<file path="src/rtl/rifl_tx_sched.sv">
// -----------------------------------------------------------------------------
// rifl_tx_sched
//   Per-frame-slot TX scheduler. Each cycle the encoder offers a slot
//   (frame_slot), exactly one frame type is chosen: IDLE, user DATA, REPLAY
//   from the replay buffer, PAUSE request or RETRANS_REQ. The choice is
//   reported one cycle later on frame_type/frame_type_vld, while the user and
//   replay-buffer handshakes fire combinationally in the slot cycle itself.
//
// Ports
//   clk            tx_frame_clk
//   rst            synchronous active-high reset
//   frame_slot     encoder takes one frame this cycle
//   link_up        link established (level); low forces INIT immediately
//   rx_up          local RX can accept; falling edge requests a peer PAUSE
//   rx_error       pulse, local RX saw a bad frame -> request retransmission
//   pause_req      level, peer asks us to stop data/replay
//   retrans_req    pulse, peer asks for retransmission -> rewind + REPLAY
//   user_vld       user TX frame available
//   user_rdy       user frame consumed this cycle
//   replay_vld     replay buffer has a frame at its read pointer
//   replay_rd      replay frame consumed this cycle
//   replay_rewind  pulse, reset replay read pointer to oldest unacked frame
//   frame_type     0 IDLE, 1 DATA, 2 REPLAY, 3 PAUSE, 4 RETRANS_REQ
//   frame_type_vld frame_type valid (one cycle after frame_slot)
// -----------------------------------------------------------------------------
module rifl_tx_sched #(
   parameter int FRAME_ID_WIDTH  = 8,
   parameter int RETRANS_HOLDOFF = 16,
   parameter int PAUSE_REFRESH   = 64
) (
   input  logic       clk,
   input  logic       rst,
   input  logic       frame_slot,
   input  logic       link_up,
   input  logic       rx_up,
   input  logic       rx_error,
   input  logic       pause_req,
   input  logic       retrans_req,
   input  logic       user_vld,
   output logic       user_rdy,
   input  logic       replay_vld,
   output logic       replay_rd,
   output logic       replay_rewind,
   output logic [2:0] frame_type,
   output logic       frame_type_vld
);

   // Replay buffer depth is 2**(FRAME_ID_WIDTH+1); the scheduler only needs
   // the vld/rd/rewind handshake, so the width is checked but not used.
   if (FRAME_ID_WIDTH < 1 || RETRANS_HOLDOFF < 1 || PAUSE_REFRESH < 1) begin : g_param_chk
      $error("rifl_tx_sched: parameters must be >= 1");
   end

   localparam int HW = $clog2(RETRANS_HOLDOFF) + 1;
   localparam int PW = $clog2(PAUSE_REFRESH) + 1;

   localparam logic [HW-1:0] HOLD_LOAD = HW'(RETRANS_HOLDOFF);
   localparam logic [PW-1:0] REF_LAST  = PW'(PAUSE_REFRESH - 1);

   localparam logic [1:0] ST_INIT   = 2'd0;
   localparam logic [1:0] ST_NORMAL = 2'd1;
   localparam logic [1:0] ST_REPLAY = 2'd2;

   localparam logic [2:0] FT_IDLE   = 3'd0;
   localparam logic [2:0] FT_DATA   = 3'd1;
   localparam logic [2:0] FT_REPLAY = 3'd2;
   localparam logic [2:0] FT_PAUSE  = 3'd3;
   localparam logic [2:0] FT_RTX    = 3'd4;

   logic [1:0]    state;
   logic          rtx_pend;
   logic          pse_pend;
   logic [HW-1:0] hold_cnt;
   logic [PW-1:0] ref_cnt;
   logic          rx_up_q;
   logic          rewind_q;

   logic          active;
   logic [2:0]    sel;
   logic          sent_rtx;
   logic          sent_pse;
   logic          rx_fall;
   logic          ref_hit;

   // Link down takes effect in the same cycle, before the state register
   // catches up.
   assign active = link_up && (state != ST_INIT);

   // Slot arbitration uses only pre-event flags; events seen this cycle
   // influence the next slot.
   always_comb begin
      sel = FT_IDLE;
      if (!active)                sel = FT_IDLE;
      else if (rtx_pend)          sel = FT_RTX;
      else if (pse_pend)          sel = FT_PAUSE;
      else if (pause_req)         sel = FT_IDLE;
      else if (state == ST_REPLAY)
         // No read in the rewind cycle: the read pointer is being reset.
         sel = (replay_vld && !rewind_q) ? FT_REPLAY : FT_IDLE;
      else
         sel = user_vld ? FT_DATA : FT_IDLE;
   end

   assign user_rdy      = frame_slot && (sel == FT_DATA);
   assign replay_rd     = frame_slot && (sel == FT_REPLAY);
   assign replay_rewind = rewind_q && link_up;

   assign sent_rtx = frame_slot && (sel == FT_RTX);
   assign sent_pse = frame_slot && (sel == FT_PAUSE);
   assign rx_fall  = rx_up_q && !rx_up;
   // Refresh fires on the PAUSE_REFRESH-th slot counted since the last
   // fall/refresh while rx_up stays low.
   assign ref_hit  = frame_slot && !rx_up && !rx_fall && (ref_cnt == REF_LAST);

   always_ff @(posedge clk) begin
      if (rst) begin
         state          <= ST_INIT;
         rtx_pend       <= 1'b0;
         pse_pend       <= 1'b0;
         hold_cnt       <= '0;
         ref_cnt        <= '0;
         rx_up_q        <= 1'b1;
         rewind_q       <= 1'b0;
         frame_type     <= FT_IDLE;
         frame_type_vld <= 1'b0;
      end else begin
         frame_type_vld <= frame_slot;
         if (frame_slot) frame_type <= sel;

         if (!active) begin
            // INIT: everything cleared. rx_up_q is parked high so that a
            // peer still needing a pause gets one as soon as we go NORMAL.
            state    <= link_up ? ST_NORMAL : ST_INIT;
            rtx_pend <= 1'b0;
            pse_pend <= 1'b0;
            hold_cnt <= '0;
            ref_cnt  <= '0;
            rx_up_q  <= 1'b1;
            rewind_q <= 1'b0;
         end else begin
            rx_up_q  <= rx_up;
            rewind_q <= retrans_req;

            case (state)
               ST_NORMAL: if (retrans_req) state <= ST_REPLAY;
               ST_REPLAY: if (frame_slot && !replay_vld && !retrans_req && !rewind_q)
                             state <= ST_NORMAL;
               default:   state <= ST_NORMAL;
            endcase

            // Retransmission request with holdoff; errors arriving while a
            // request is pending or holdoff is running are merged.
            if (rx_error && !rtx_pend && (hold_cnt == '0))
               rtx_pend <= 1'b1;
            else if (sent_rtx)
               rtx_pend <= 1'b0;

            if (sent_rtx)
               hold_cnt <= HOLD_LOAD;
            else if (frame_slot && (hold_cnt != '0))
               hold_cnt <= hold_cnt - HW'(1);

            // Pause request: on the falling edge and periodically while low.
            if (rx_fall || ref_hit)
               pse_pend <= 1'b1;
            else if (sent_pse)
               pse_pend <= 1'b0;

            if (rx_up || rx_fall || ref_hit)
               ref_cnt <= '0;
            else if (frame_slot)
               ref_cnt <= ref_cnt + PW'(1);
         end
      end
   end

endmodule

</file>
<file path="config.mk">
export PLATFORM = asap7
export DESIGN_NAME = rifl_tx_sched
export DESIGN_NICKNAME = d
export VERILOG_FILES = /design/src/rtl/rifl_tx_sched.sv
export SDC_FILE = /design/constraint.sdc
export NUM_CORES = 1
export LEC_CHECK = 0
export BUFFER_PORTS_ARGS = -buffer_cell BUFx2_ASAP7_75t_R
export CAP_MARGIN = 15
export CORE_AREA = 1 1 8.5 8.7
export CORNER = BC
export CTS_CLUSTER_DIAMETER = 30
export DETAILED_ROUTE_END_ITERATION = 12
export DIE_AREA = 0 0 9.5 9.7
export GPL_ROUTABILITY_DRIVEN = 0
export PLACE_DENSITY_LB_ADDON = 0.25
export SLEW_MARGIN = 20
export SYNTH_ARGS = -nofsm -noshare
export SYNTH_HDL_FRONTEND = slang
export SYNTH_SLANG_ARGS = --single-unit
</file>
<file path="constraint.sdc">
# times in ps, capacitances in fF
create_clock -name clk -period 160 [get_ports clk]
set_input_delay 32 -clock clk [delete_from_list [all_inputs] [get_ports clk]]
set_output_delay 32 -clock clk [all_outputs]
set_load 0.5 [all_outputs]
</file>
==> impl_metrics.json, run 1 <==
{
  "worst_ep_required_time_ps": 128,
  "endpoint_kind": "primary output",
  "cts_tree": "built",
  "drv_cap": 0,
  "pre_cts_slack_ps": 1.73,
  "place_area_sq_um": 18.3,
  "hold_path_class": "primary input to flip-flop",
  "root_buffer": "BUFx2",
  "period_needed_ps": 194,
  "synth_area_sq_um": 14.5,
  "grt_max_degree": 12,
  "hold_path_depth": 2,
  "cts.path.max_buffers": 2,
  "grt_pass1_vias": 1101,
  "startpoint_type": "flip-flop",
  "start_util": 0.257,
  "yosysWarnings": 1,
  "grt_pass1_wl_um": 445,
  "cp.arrival_ps": 162,
  "synthCells": 113,
  "drc": 0,
  "nNetsFinal": 157,
  "p_per_area_nw_per_um2": 17700,
  "hold_viol": 0,
  "portBuffers": 16,
  "dieArea_sq_um": 92.2,
  "worstRegToRegCells": 4,
  "clk_latency_ps": 34,
  "ys_seq_area_frac": 0.443,
  "firstDrtPassIters": 2,
  "wl_per_cell_um": 1.32,
  "syn2layout_area_growth_pct": 30.1,
  "fp.dieW_um": 9.50,
  "syn_area_per_cell_sq_um": 0.128,
  "syn_nets": 123,
  "critPathKind": "flip-flop to primary output",
  "die_h_um": 9.70,
  "relSlewSlack": 0.886,
  "postCtsHoldBufs": 0,
  "drive_gt1_frac": 0.441,
  "cts.htree.levels": 1,
  "regToRegSetupSlack_ps": 6,
  "final_util": 0.335,
  "worst_pin_slew_ps": 36.5,
  "drtIter0Drc": 22,
  "status": "finished, violations left",
  "vias_per_cell": 5.15,
  "max_freq_mhz": 5160,
  "fin_ws_ps": -33.9,
  "ant_nets": 0,
  "pin_count": 17,
  "overflow": 0,
  "insertedDiodeCount": 0,
  "power.leakage_nw": 11.9,
  "wl_um": 266,
  "setup_violations": 2,
  "vias": 1035,
  "rsz0062_at_grt": "yes",
  "clock_sinks": 22,
  "rows": 28,
  "skew_ps": 2.61,
  "fp.coreArea_sq_um": 56.3,
  "finalInstanceArea_sq_um": 18.9,
  "period_share": 1.21,
  "grt_usage": 0.0373,
  "ys_ff_latch": 22,
  "drv_slew": 0,
  "hpwl_um": 209,
  "cts_buffers": 3,
  "clkTransAtPathRegs_ps": 26,
  "crit_fanout": 3,
  "violations": "negative setup slack",
  "peakVddDrop_mv": 3.36,
  "synth_cell_types": 26
}
-- final timing paths --
check	start	end
max reg2reg	ref_cnt[2]$_SDFFE_PP0P_	pse_pend$_SDFFE_PP0P_
min	retrans_req	rewind_q$_SDFF_PP0_
min reg2reg	ref_cnt[6]$_SDFFE_PP0P_	ref_cnt[6]$_SDFFE_PP0P_
max	state[1]$_SDFFE_PP0P_	user_rdy
-- synth_stat cells (all sizes together) --
cell	count	area share
DFFHQN	22	0.44
INV	20	0.062
AND3	14	0.094
OA21	11	0.077
AND2	7	0.042
NOR2	6	0.036
OR3	5	0.031
NAND2	4	0.024
OR4	4	0.028
AND4	3	0.022
OA211	3	0.024
AND5	2	0.016
AO21	2	0.012
AOI21	2	0.016
OAI21	2	0.016
BUF	1	0.0060
NOR3	1	0.011
OAI22	1	0.010
OR2	1	0.0060
XNOR2	1	0.011
XOR2	1	0.011
-- area by class of cell --
cell class / instances / area (sq um)
tap: 56 / 1.63
inverter: 20 / 0.919
multi-input combinational: 70 / 7.14
sequential: 22 / 6.42
timing repair buffer: 30 / 2.52
fill: 283 / 37.5
clock buffer: 3 / 0.219
-- registers in the layout, indices dropped and copies added (netlist names), 2 cells and up --
signal      cells
ref_cnt         7
state           2
frame_type      3
hold_cnt        5
-- per-layer routing --
| metal | track usage | routed length [um] | share of wire |
|---|---|---|---|
| M4 | 0.0153 | 18 | 0.068 |
| M3 | 0.0754 | 128 | 0.48 |
| M2 | 0.0767 | 109 | 0.41 |
| M6 | 0 | 0 | 0 |
| M7 | 0 | 0 | 0 |
| M5 | 0.0139 | 10 | 0.038 |
-- timing repair --
action                                  4_1_cts  5_1_grt
endpoints found under the setup margin        2        3
setup buffers                                 2        1
pin swaps                                     3        2
hold endpoints to repair                      0        0
gates resized for setup                       2        1
-- logic make-up after synthesis --
logic type / count (synthesis) / synth area share
and+or+nand+nor: 47 / 0.311
DFF: 22 / 0.443
AOI/OAI and AO/OA: 21 / 0.156
buffers and inverters: 21 / 0.0684
xor gates and xnor gates: 2 / 0.0221
-- worst max-delay path: stages (launching register included) --
cell and delay (ps):
DFFHQNx1 43, NAND2x1 15, AND4x1 28, AND5x1 30, BUFx3 13
-- cell usage in the layout, fill, tap and decap left out, drive strengths merged --
| master | count |
|---|---|
| AND2 | 7 |
| XOR2 | 1 |
| XNOR2 | 1 |
| OR4 | 4 |
| AND5 | 2 |
| OA211 | 3 |
| OA21 | 11 |
| OR2 | 1 |
| AOI21 | 2 |
| NOR3 | 1 |
| AO21 | 2 |
| BUF | 33 |
| AND3 | 14 |
| INV | 20 |
| OAI22 | 1 |
| AND4 | 3 |
| OAI21 | 2 |
| OR3 | 5 |
| NOR2 | 6 |
| NAND2 | 4 |
| DFFHQN | 22 |
-- through the flow --
step,setup TNS (ps),cells,hold slack [ps],power (mW)
after CTS,-70.2,200,10.1,0.336
after detailed placement,0,195,40.7,0.255
after global placement,0,195,40.5,0.254
final,-67.7,201,11.3,0.333
after global routing,-79.8,201,9.67,0.342
after floorplan,0,113,28.3,0.237
-- power by group --
part	switching (mW)	leakage, nW	internal, mW
clock network	0.0602	0.130	0.0258
registers	0.00134	3.58	0.208
logic	0.0180	8.15	0.0197
total	0.0796	11.9	0.254
Power figures use the tool's default switching activity.
==> inputs of run 2 (changes only) <==
--- a/config.mk
+++ b/config.mk
@@ -5,13 +5,14 @@
 export SDC_FILE = /design/constraint.sdc
 export NUM_CORES = 1
 export LEC_CHECK = 0
-export BUFFER_PORTS_ARGS = -buffer_cell BUFx2_ASAP7_75t_R
+export ABC_AREA = 1
 export CAP_MARGIN = 15
-export CORE_AREA = 1 1 8.5 8.7
+export CORE_AREA = 1 1 9 9.2
 export CORNER = BC
 export CTS_CLUSTER_DIAMETER = 30
 export DETAILED_ROUTE_END_ITERATION = 12
-export DIE_AREA = 0 0 9.5 9.7
+export DIE_AREA = 0 0 10 10.2
+export DONT_BUFFER_PORTS = 1
 export GPL_ROUTABILITY_DRIVEN = 0
 export PLACE_DENSITY_LB_ADDON = 0.25
 export SLEW_MARGIN = 20
==> run 2 against run 1 <==
  * Largest power group unchanged
  * Fmax up 3.3%
  * Die area up 11%
  * Setup slack better by 6.3 ps
  * The flow still finishes with violations (negative setup slack)
  * Critical path type unchanged
==> impl_metrics.json, run 2 <==
{
  "ys_ff_latch": 22,
  "grt_pass1_vias": 1068,
  "wl_per_cell_um": 1.24,
  "gr-usage-m3": 0.0698,
  "synthTopCellsByCount": "24 x NOR2x1, 22 x DFFHQNx1, 21 x INVx1",
  "r2r_end": "hold_cnt[3]$_SDFFE_PP0P_",
  "largest-register": "ref_cnt",
  "cts.htree.levels": 1,
  "die_h_um": 10.2,
  "clock_sinks": 22,
  "wl_m3_um": 126,
  "syn2layout_area_growth_pct": 19.6,
  "dp.cells": 198,
  "dieArea_sq_um": 102,
  "worstRegToRegCells": 7,
  "skew_ps": 3.02,
  "hold_path_class": "primary input to flip-flop",
  "reg_top3": "ref_cnt x7, hold_cnt x5, frame_type x3",
  "drv_slew": 0,
  "root_buffer": "BUFx2",
  "worst_pin_slew_ps": 45.2,
  "clkTransAtPathRegs_ps": 27,
  "relSlewSlack": 0.859,
  "total_power_mw": 0.330,
  "grt_max_degree": 13,
  "drtIter0Drc": 5,
  "violations": "negative setup slack",
  "fp.dieW_um": 10,
  "fin_ws_ps": -27.6,
  "ant_nets": 0,
  "yosysWarnings": 1,
  "place_area_sq_um": 18.9,
  "mostFrequentLayoutCell": "NOR2x1",
  "vias": 1038,
  "ys_seq_area_frac": 0.384,
  "max_freq_mhz": 5330,
  "vias_per_cell": 4.94,
  "finalInstanceArea_sq_um": 20.0,
  "status": "finished, violations left",
  "final_util": 0.310,
  "hold_path_depth": 2,
  "pin_count": 17,
  "holdCritStartpoint": "frame_slot",
  "cts_tree": "built",
  "rsz0062_at_grt": "yes",
  "worst_ep_required_time_ps": 128,
  "final_cell_mix": "23 x NOR2x1, 22 x DFFHQNx1, 21 x INVx1",
  "hold_viol": 0,
  "portBuffers": 0,
  "pre_cts_slack_ps": 6.43,
  "clk_latency_ps": 35,
  "rr_startpoint": "state[1]$_SDFFE_PP0P_",
  "largest_register_ffs": 7,
  "syn_area_per_cell_sq_um": 0.125,
  "peakVddDrop_mv": 3.74,
  "synthTopCellsByArea": "DFFHQNx1 38%, NOR2x1 13%, NAND2x1 7.9%",
  "nNetsFinal": 162,
  "firstDrtPassIters": 2,
  "period_share": 1.17,
  "crit_fanout": 3,
  "wl_um": 260,
  "synth_area_sq_um": 16.7,
  "hpwl_um": 208,
  "insertedDiodeCount": 0,
  "gr-usage-m2": 0.0647,
  "synthCells": 134,
  "hold_slack_ps": 6.19,
  "startpoint_type": "flip-flop",
  "m4_usage": 0.00841,
  "synth_cell_types": 25,
  "overflow": 0,
  "start_util": 0.260,
  "synthFlopType": "DFFHQNx1",
  "regToRegSetupSlack_ps": 6,
  "drc": 0,
  "syn_nets": 144,
  "yosysMostFrequentCell": "NOR2x1",
  "holdPathEnd": "hold_cnt[0]$_SDFFE_PP0P_",
  "synth_largest_area_cell": "DFFHQNx1",
  "wl_m4_um": 16,
  "endpoint_kind": "primary output",
  "period_needed_ps": 188,
  "fin_tns_setup_ps": -52.6,
  "setup_violations": 2,
  "drv_cap": 0,
  "yosysTopAreaCellShare": 0.384,
  "async_reset_ff_frac": 0,
  "fp.coreArea_sq_um": 64.3,
  "critPathKind": "flip-flop to primary output",
  "drive_gt1_frac": 0.260,
  "m2_length_um": 100,
  "grt_pass1_wl_um": 434,
  "p_per_area_nw_per_um2": 16500,
  "cp.arrival_ps": 156,
  "cts_buffers": 3,
  "power.leakage_nw": 11.9,
  "grt_usage": 0.0339,
  "cts.path.max_buffers": 2,
  "busiest_layer": "M3",
  "rows": 30,
  "instances_no_fill": 210
}
[run 2: cell types whose count changed after synthesis, moves of 4 or more]
cell | before | now
OA21x2 | 11 | 2
NAND2x1 | 4 | 15
NOR2x1 | 6 | 24
AND3x1 | 12 | 4
AO21x1 | 2 | 6
AND2x2 | 7 | 3
AOI21x1 | 2 | 11
OR3x1 | 4 | 0
[run 2: power by group]
part | switching [mW] | leakage [nW] | internal (mW) | total, mW
sequential | 0.00159 | 3.58 | 0.209 | 0.210
combinational | 0.0195 | 8.15 | 0.0140 | 0.0335
clock | 0.0600 | 0.130 | 0.0258 | 0.0858
[run 2: logic make-up (layout without fill, tap and decap cells)]
kind of cell,after synthesis,in the layout,synth area share
buffers and inverters,25,41,0.0760
AO/OA/AOI/OAI,26,26,0.176
flip-flops,22,22,0.384
XOR/XNOR,5,5,0.0480
AND/OR/NAND/NOR,56,56,0.315
[run 2: how the worst max path moves through the flow]
stage	startpoint	end	slack [ps]	cells past startpoint
final	state[1]$_SDFFE_PP0P_	replay_rd	-28	6
after global routing	state[1]$_SDFFE_PP0P_	replay_rd	-34	6
after CTS	state[1]$_SDFFE_PP0P_	replay_rd	-28	6
after detailed placement	state[1]$_SDFFE_PP0P_	user_rdy	6	6
after global placement	state[1]$_SDFFE_PP0P_	user_rdy	8	6
after floorplan	state[1]$_SDFFE_PP0P_	user_rdy	0.6	6
[run 2: repair_timing]
action | in CTS | in global routing
setup endpoints to repair | 2 | 2
endpoints found under the hold margin | 10 | 0
pin swaps | 2 | 1
setup buffers | 2 | 2
resized for setup | 1 | 2
hold buffers | 5 | 0
[run 2: final cells by class]
type | instances | area [sq um]
Multi-Input combinational cell | 87 | 9.19
Inverter | 23 | 1.04
Clock buffer | 3 | 0.219
Fill cell | 325 | 44.3
Tap cell | 60 | 1.75
Timing Repair Buffer | 15 | 1.36
Sequential cell | 22 | 6.42
[run 2: worst max-delay path, stage by stage (launching register included)]
cell and delay, ps:
DFFHQNx1 42, INVx1 9, OA21x2 23, NAND2x2 12, NOR2x2 12, NAND2x1 14
NOR2x1 8
[run 2: metal layers]
layer | vias up | share of wire
M1 | 450 | -
M2 | 548 | 0.38
M3 | 27 | 0.48
M4 | 13 | 0.062
M5 | 0 | 0.062
M6 | 0 | 0
M7 | - | 0
==> inputs of run 3 (changes only) <==
==> constraint.sdc (replaced) <==
# times in ps, capacitances in fF
create_clock -name clk -period 160 [get_ports clk]
set_input_delay 32 -clock clk [delete_from_list [all_inputs] [get_ports clk]]
set_output_delay 32 -clock clk [all_outputs]
set_load 2 [all_outputs]
==> run 3 against run 2 <==
  * The flow still finishes with violations (negative setup slack)
  * Core utilization is 0.32 points higher
  * Via count stayed put
  * Routed wire length is 4.2% higher
  * Final cell count is 0.95% higher
  * Hold slack better by 0.45 ps
  * Count of clock-buffer cells in the layout stayed put
  * Register-to-register slack better by 3 ps
  * Sequential power hardly changed
  * Power is 1.1% higher
  * Die area stayed put
  * Fmax is 1.1% lower
  * Largest power group unchanged
==> impl_metrics.json, run 3 (synthesis gave the netlist of run 2 again) <==
{
  "status": "finished, violations left",
  "violations": "negative setup slack",
  "pin_count": 17,
  "wl_per_cell_um": 1.28,
  "skew_ps": 2.46,
  "firstDrtPassIters": 2,
  "nNetsFinal": 164,
  "fill_cells": 318,
  "seq_area_sq_um": 6.42,
  "clk_latency_ps": 35,
  "wl_m4_um": 12,
  "largest_register_ffs": 7,
  "power.leakage_nw": 12.0,
  "seqPwrFrac": 0.631,
  "cts.path.max_buffers": 2,
  "clock_sinks": 22,
  "regToRegSetupSlack_ps": 9,
  "dieArea_sq_um": 102,
  "clkPwrFrac": 0.262,
  "intPower_mw": 0.249,
  "worst_pin_slew_ps": 45.9,
  "fp.coreArea_sq_um": 64.3,
  "start_util": 0.260,
  "period_share": 1.19,
  "insertedDiodeCount": 0,
  "grt_max_degree": 13,
  "crit_fanout": 3,
  "wl_m3_um": 133,
  "root_buffer": "BUFx2",
  "rsz0062_at_grt": "yes",
  "mostFrequentLayoutCell": "NOR2x1",
  "vias_per_cell": 4.90,
  "multiInputGateArea_sq_um": 9.26,
  "fp.dieW_um": 10,
  "holdCritStartpoint": "frame_slot",
  "vias": 1038,
  "fin_ws_ps": -29.8,
  "period_needed_ps": 190,
  "hpwl_um": 211,
  "drive_gt1_frac": 0.289,
  "cp.arrival_ps": 158,
  "cts_tree": "built",
  "drtIter0Drc": 2,
  "r2r_end": "hold_cnt[3]$_SDFFE_PP0P_",
  "die_h_um": 10.2,
  "syn2layout_area_growth_pct": 20.8,
  "portBuffers": 0,
  "critPathKind": "flip-flop to primary output",
  "p_sw_mw": 0.0838,
  "grt_pass1_wl_um": 471,
  "p_per_area_nw_per_um2": 16500,
  "combPwrFrac": 0.106,
  "total_power_mw": 0.333,
  "cts.htree.levels": 1,
  "setup_violations": 2,
  "m2_length_um": 103,
  "endpoint_kind": "primary output",
  "final_cell_mix": "23 x NOR2x1, 22 x DFFHQNx1, 20 x INVx1",
  "relSlewSlack": 0.857,
  "hold_path_class": "primary input to flip-flop",
  "drv_slew": 0,
  "drv_cap": 0,
  "peakVddDrop_mv": 3.16,
  "hold_path_depth": 2,
  "worstRegToRegCells": 7,
  "rows": 30,
  "grt_pass1_vias": 1095,
  "rr_startpoint": "state[1]$_SDFFE_PP0P_",
  "fin_tns_setup_ps": -57.6,
  "overflow": 0,
  "max_freq_mhz": 5270,
  "startpoint_type": "flip-flop",
  "worst_ep_required_time_ps": 128,
  "reg_top3": "ref_cnt x7, hold_cnt x5, frame_type x3",
  "hold_viol": 0,
  "cts_buffers": 3,
  "holdPathEnd": "hold_cnt[0]$_SDFFE_PP0P_",
  "drc": 0,
  "switching_share": 0.252,
  "ant_nets": 0,
  "clkTransAtPathRegs_ps": 27,
  "largest-register": "ref_cnt",
  "wl_um": 271,
  "grt_usage": 0.0372,
  "pre_cts_slack_ps": 2.53
}
run 3: changes by cell type in the layout (fill, tap and decap cells not counted), sizes merged:
cell  before  now
BUF       18   20
run 3: worst max-delay path by stage:
| stage | start | end | slack [ps] |
|---|---|---|---|
| 2_1_floorplan | state[1]$_SDFFE_PP0P_ | user_rdy | -0.5 |
| 3_3_place_gp | state[1]$_SDFFE_PP0P_ | user_rdy | 4 |
| 3_5_place_dp | state[1]$_SDFFE_PP0P_ | user_rdy | 3 |
| 4_1_cts | state[1]$_SDFFE_PP0P_ | replay_rd | -33 |
| 5_1_grt | state[1]$_SDFFE_PP0P_ | user_rdy | -37 |
| 6_report | state[1]$_SDFFE_PP0P_ | user_rdy | -30 |
run 3: cell type report:
| class | count | area share |
|---|---|---|
| multi-input cells | 87 | 0.459 |
| flip-flops and latches | 22 | 0.318 |
| well taps | 60 | 0.0868 |
| repair buffers | 17 | 0.0730 |
| inverters | 23 | 0.0521 |
| clock buffers | 3 | 0.0108 |
run 3: per-stage QoR:
stage	hold slack [ps]	util	instance area, sq um	cells
4_1_cts	2.83	0.311	20.0	210
2_1_floorplan	37.1	-	16.8	134
3_3_place_gp	27.5	0.293	18.8	197
6_report	6.65	0.314	20.2	212
5_1_grt	3.37	0.314	20.2	212
3_5_place_dp	27.6	0.293	18.8	197
run 3: layer usage:
layer,global-route usage,vias to the layer above,part of all wire
M3,0.0707,29,0.49
M2,0.0773,540,0.38
M4,0.00841,15,0.044
M7,0,-,0
M6,0,0,0
M1,-,454,-
M5,0.0261,0,0.077
run 3: critical path: stages (launching register included):
cell and delay [ps]:
DFFHQNx1 42, INVx1 9, OA21x2 21, NAND2x2 11
NOR2x2 13, NAND2x2 13, NOR2x1 12
run 3: power groups by stage:
| stage | sequential, mW | combinational, mW | clock [mW] |
|---|---|---|---|
| floorplan | 0.219 | 0.0280 | 0 |
| global placement | 0.219 | 0.0264 | 0 |
| detailed placement | 0.219 | 0.0266 | 0 |
| CTS | 0.210 | 0.0346 | 0.0907 |
| global route | 0.211 | 0.0375 | 0.0963 |
| finish | 0.210 | 0.0355 | 0.0873 |
run 3: timing repair:
item                       in CTS  in global routing
hold endpoints to repair       10                  0
setup buffers                   5                  3
hold buffers                    5                  0
pin swaps                       4                  6
setup endpoints to repair       2                  5
gates resized for setup         3                  1
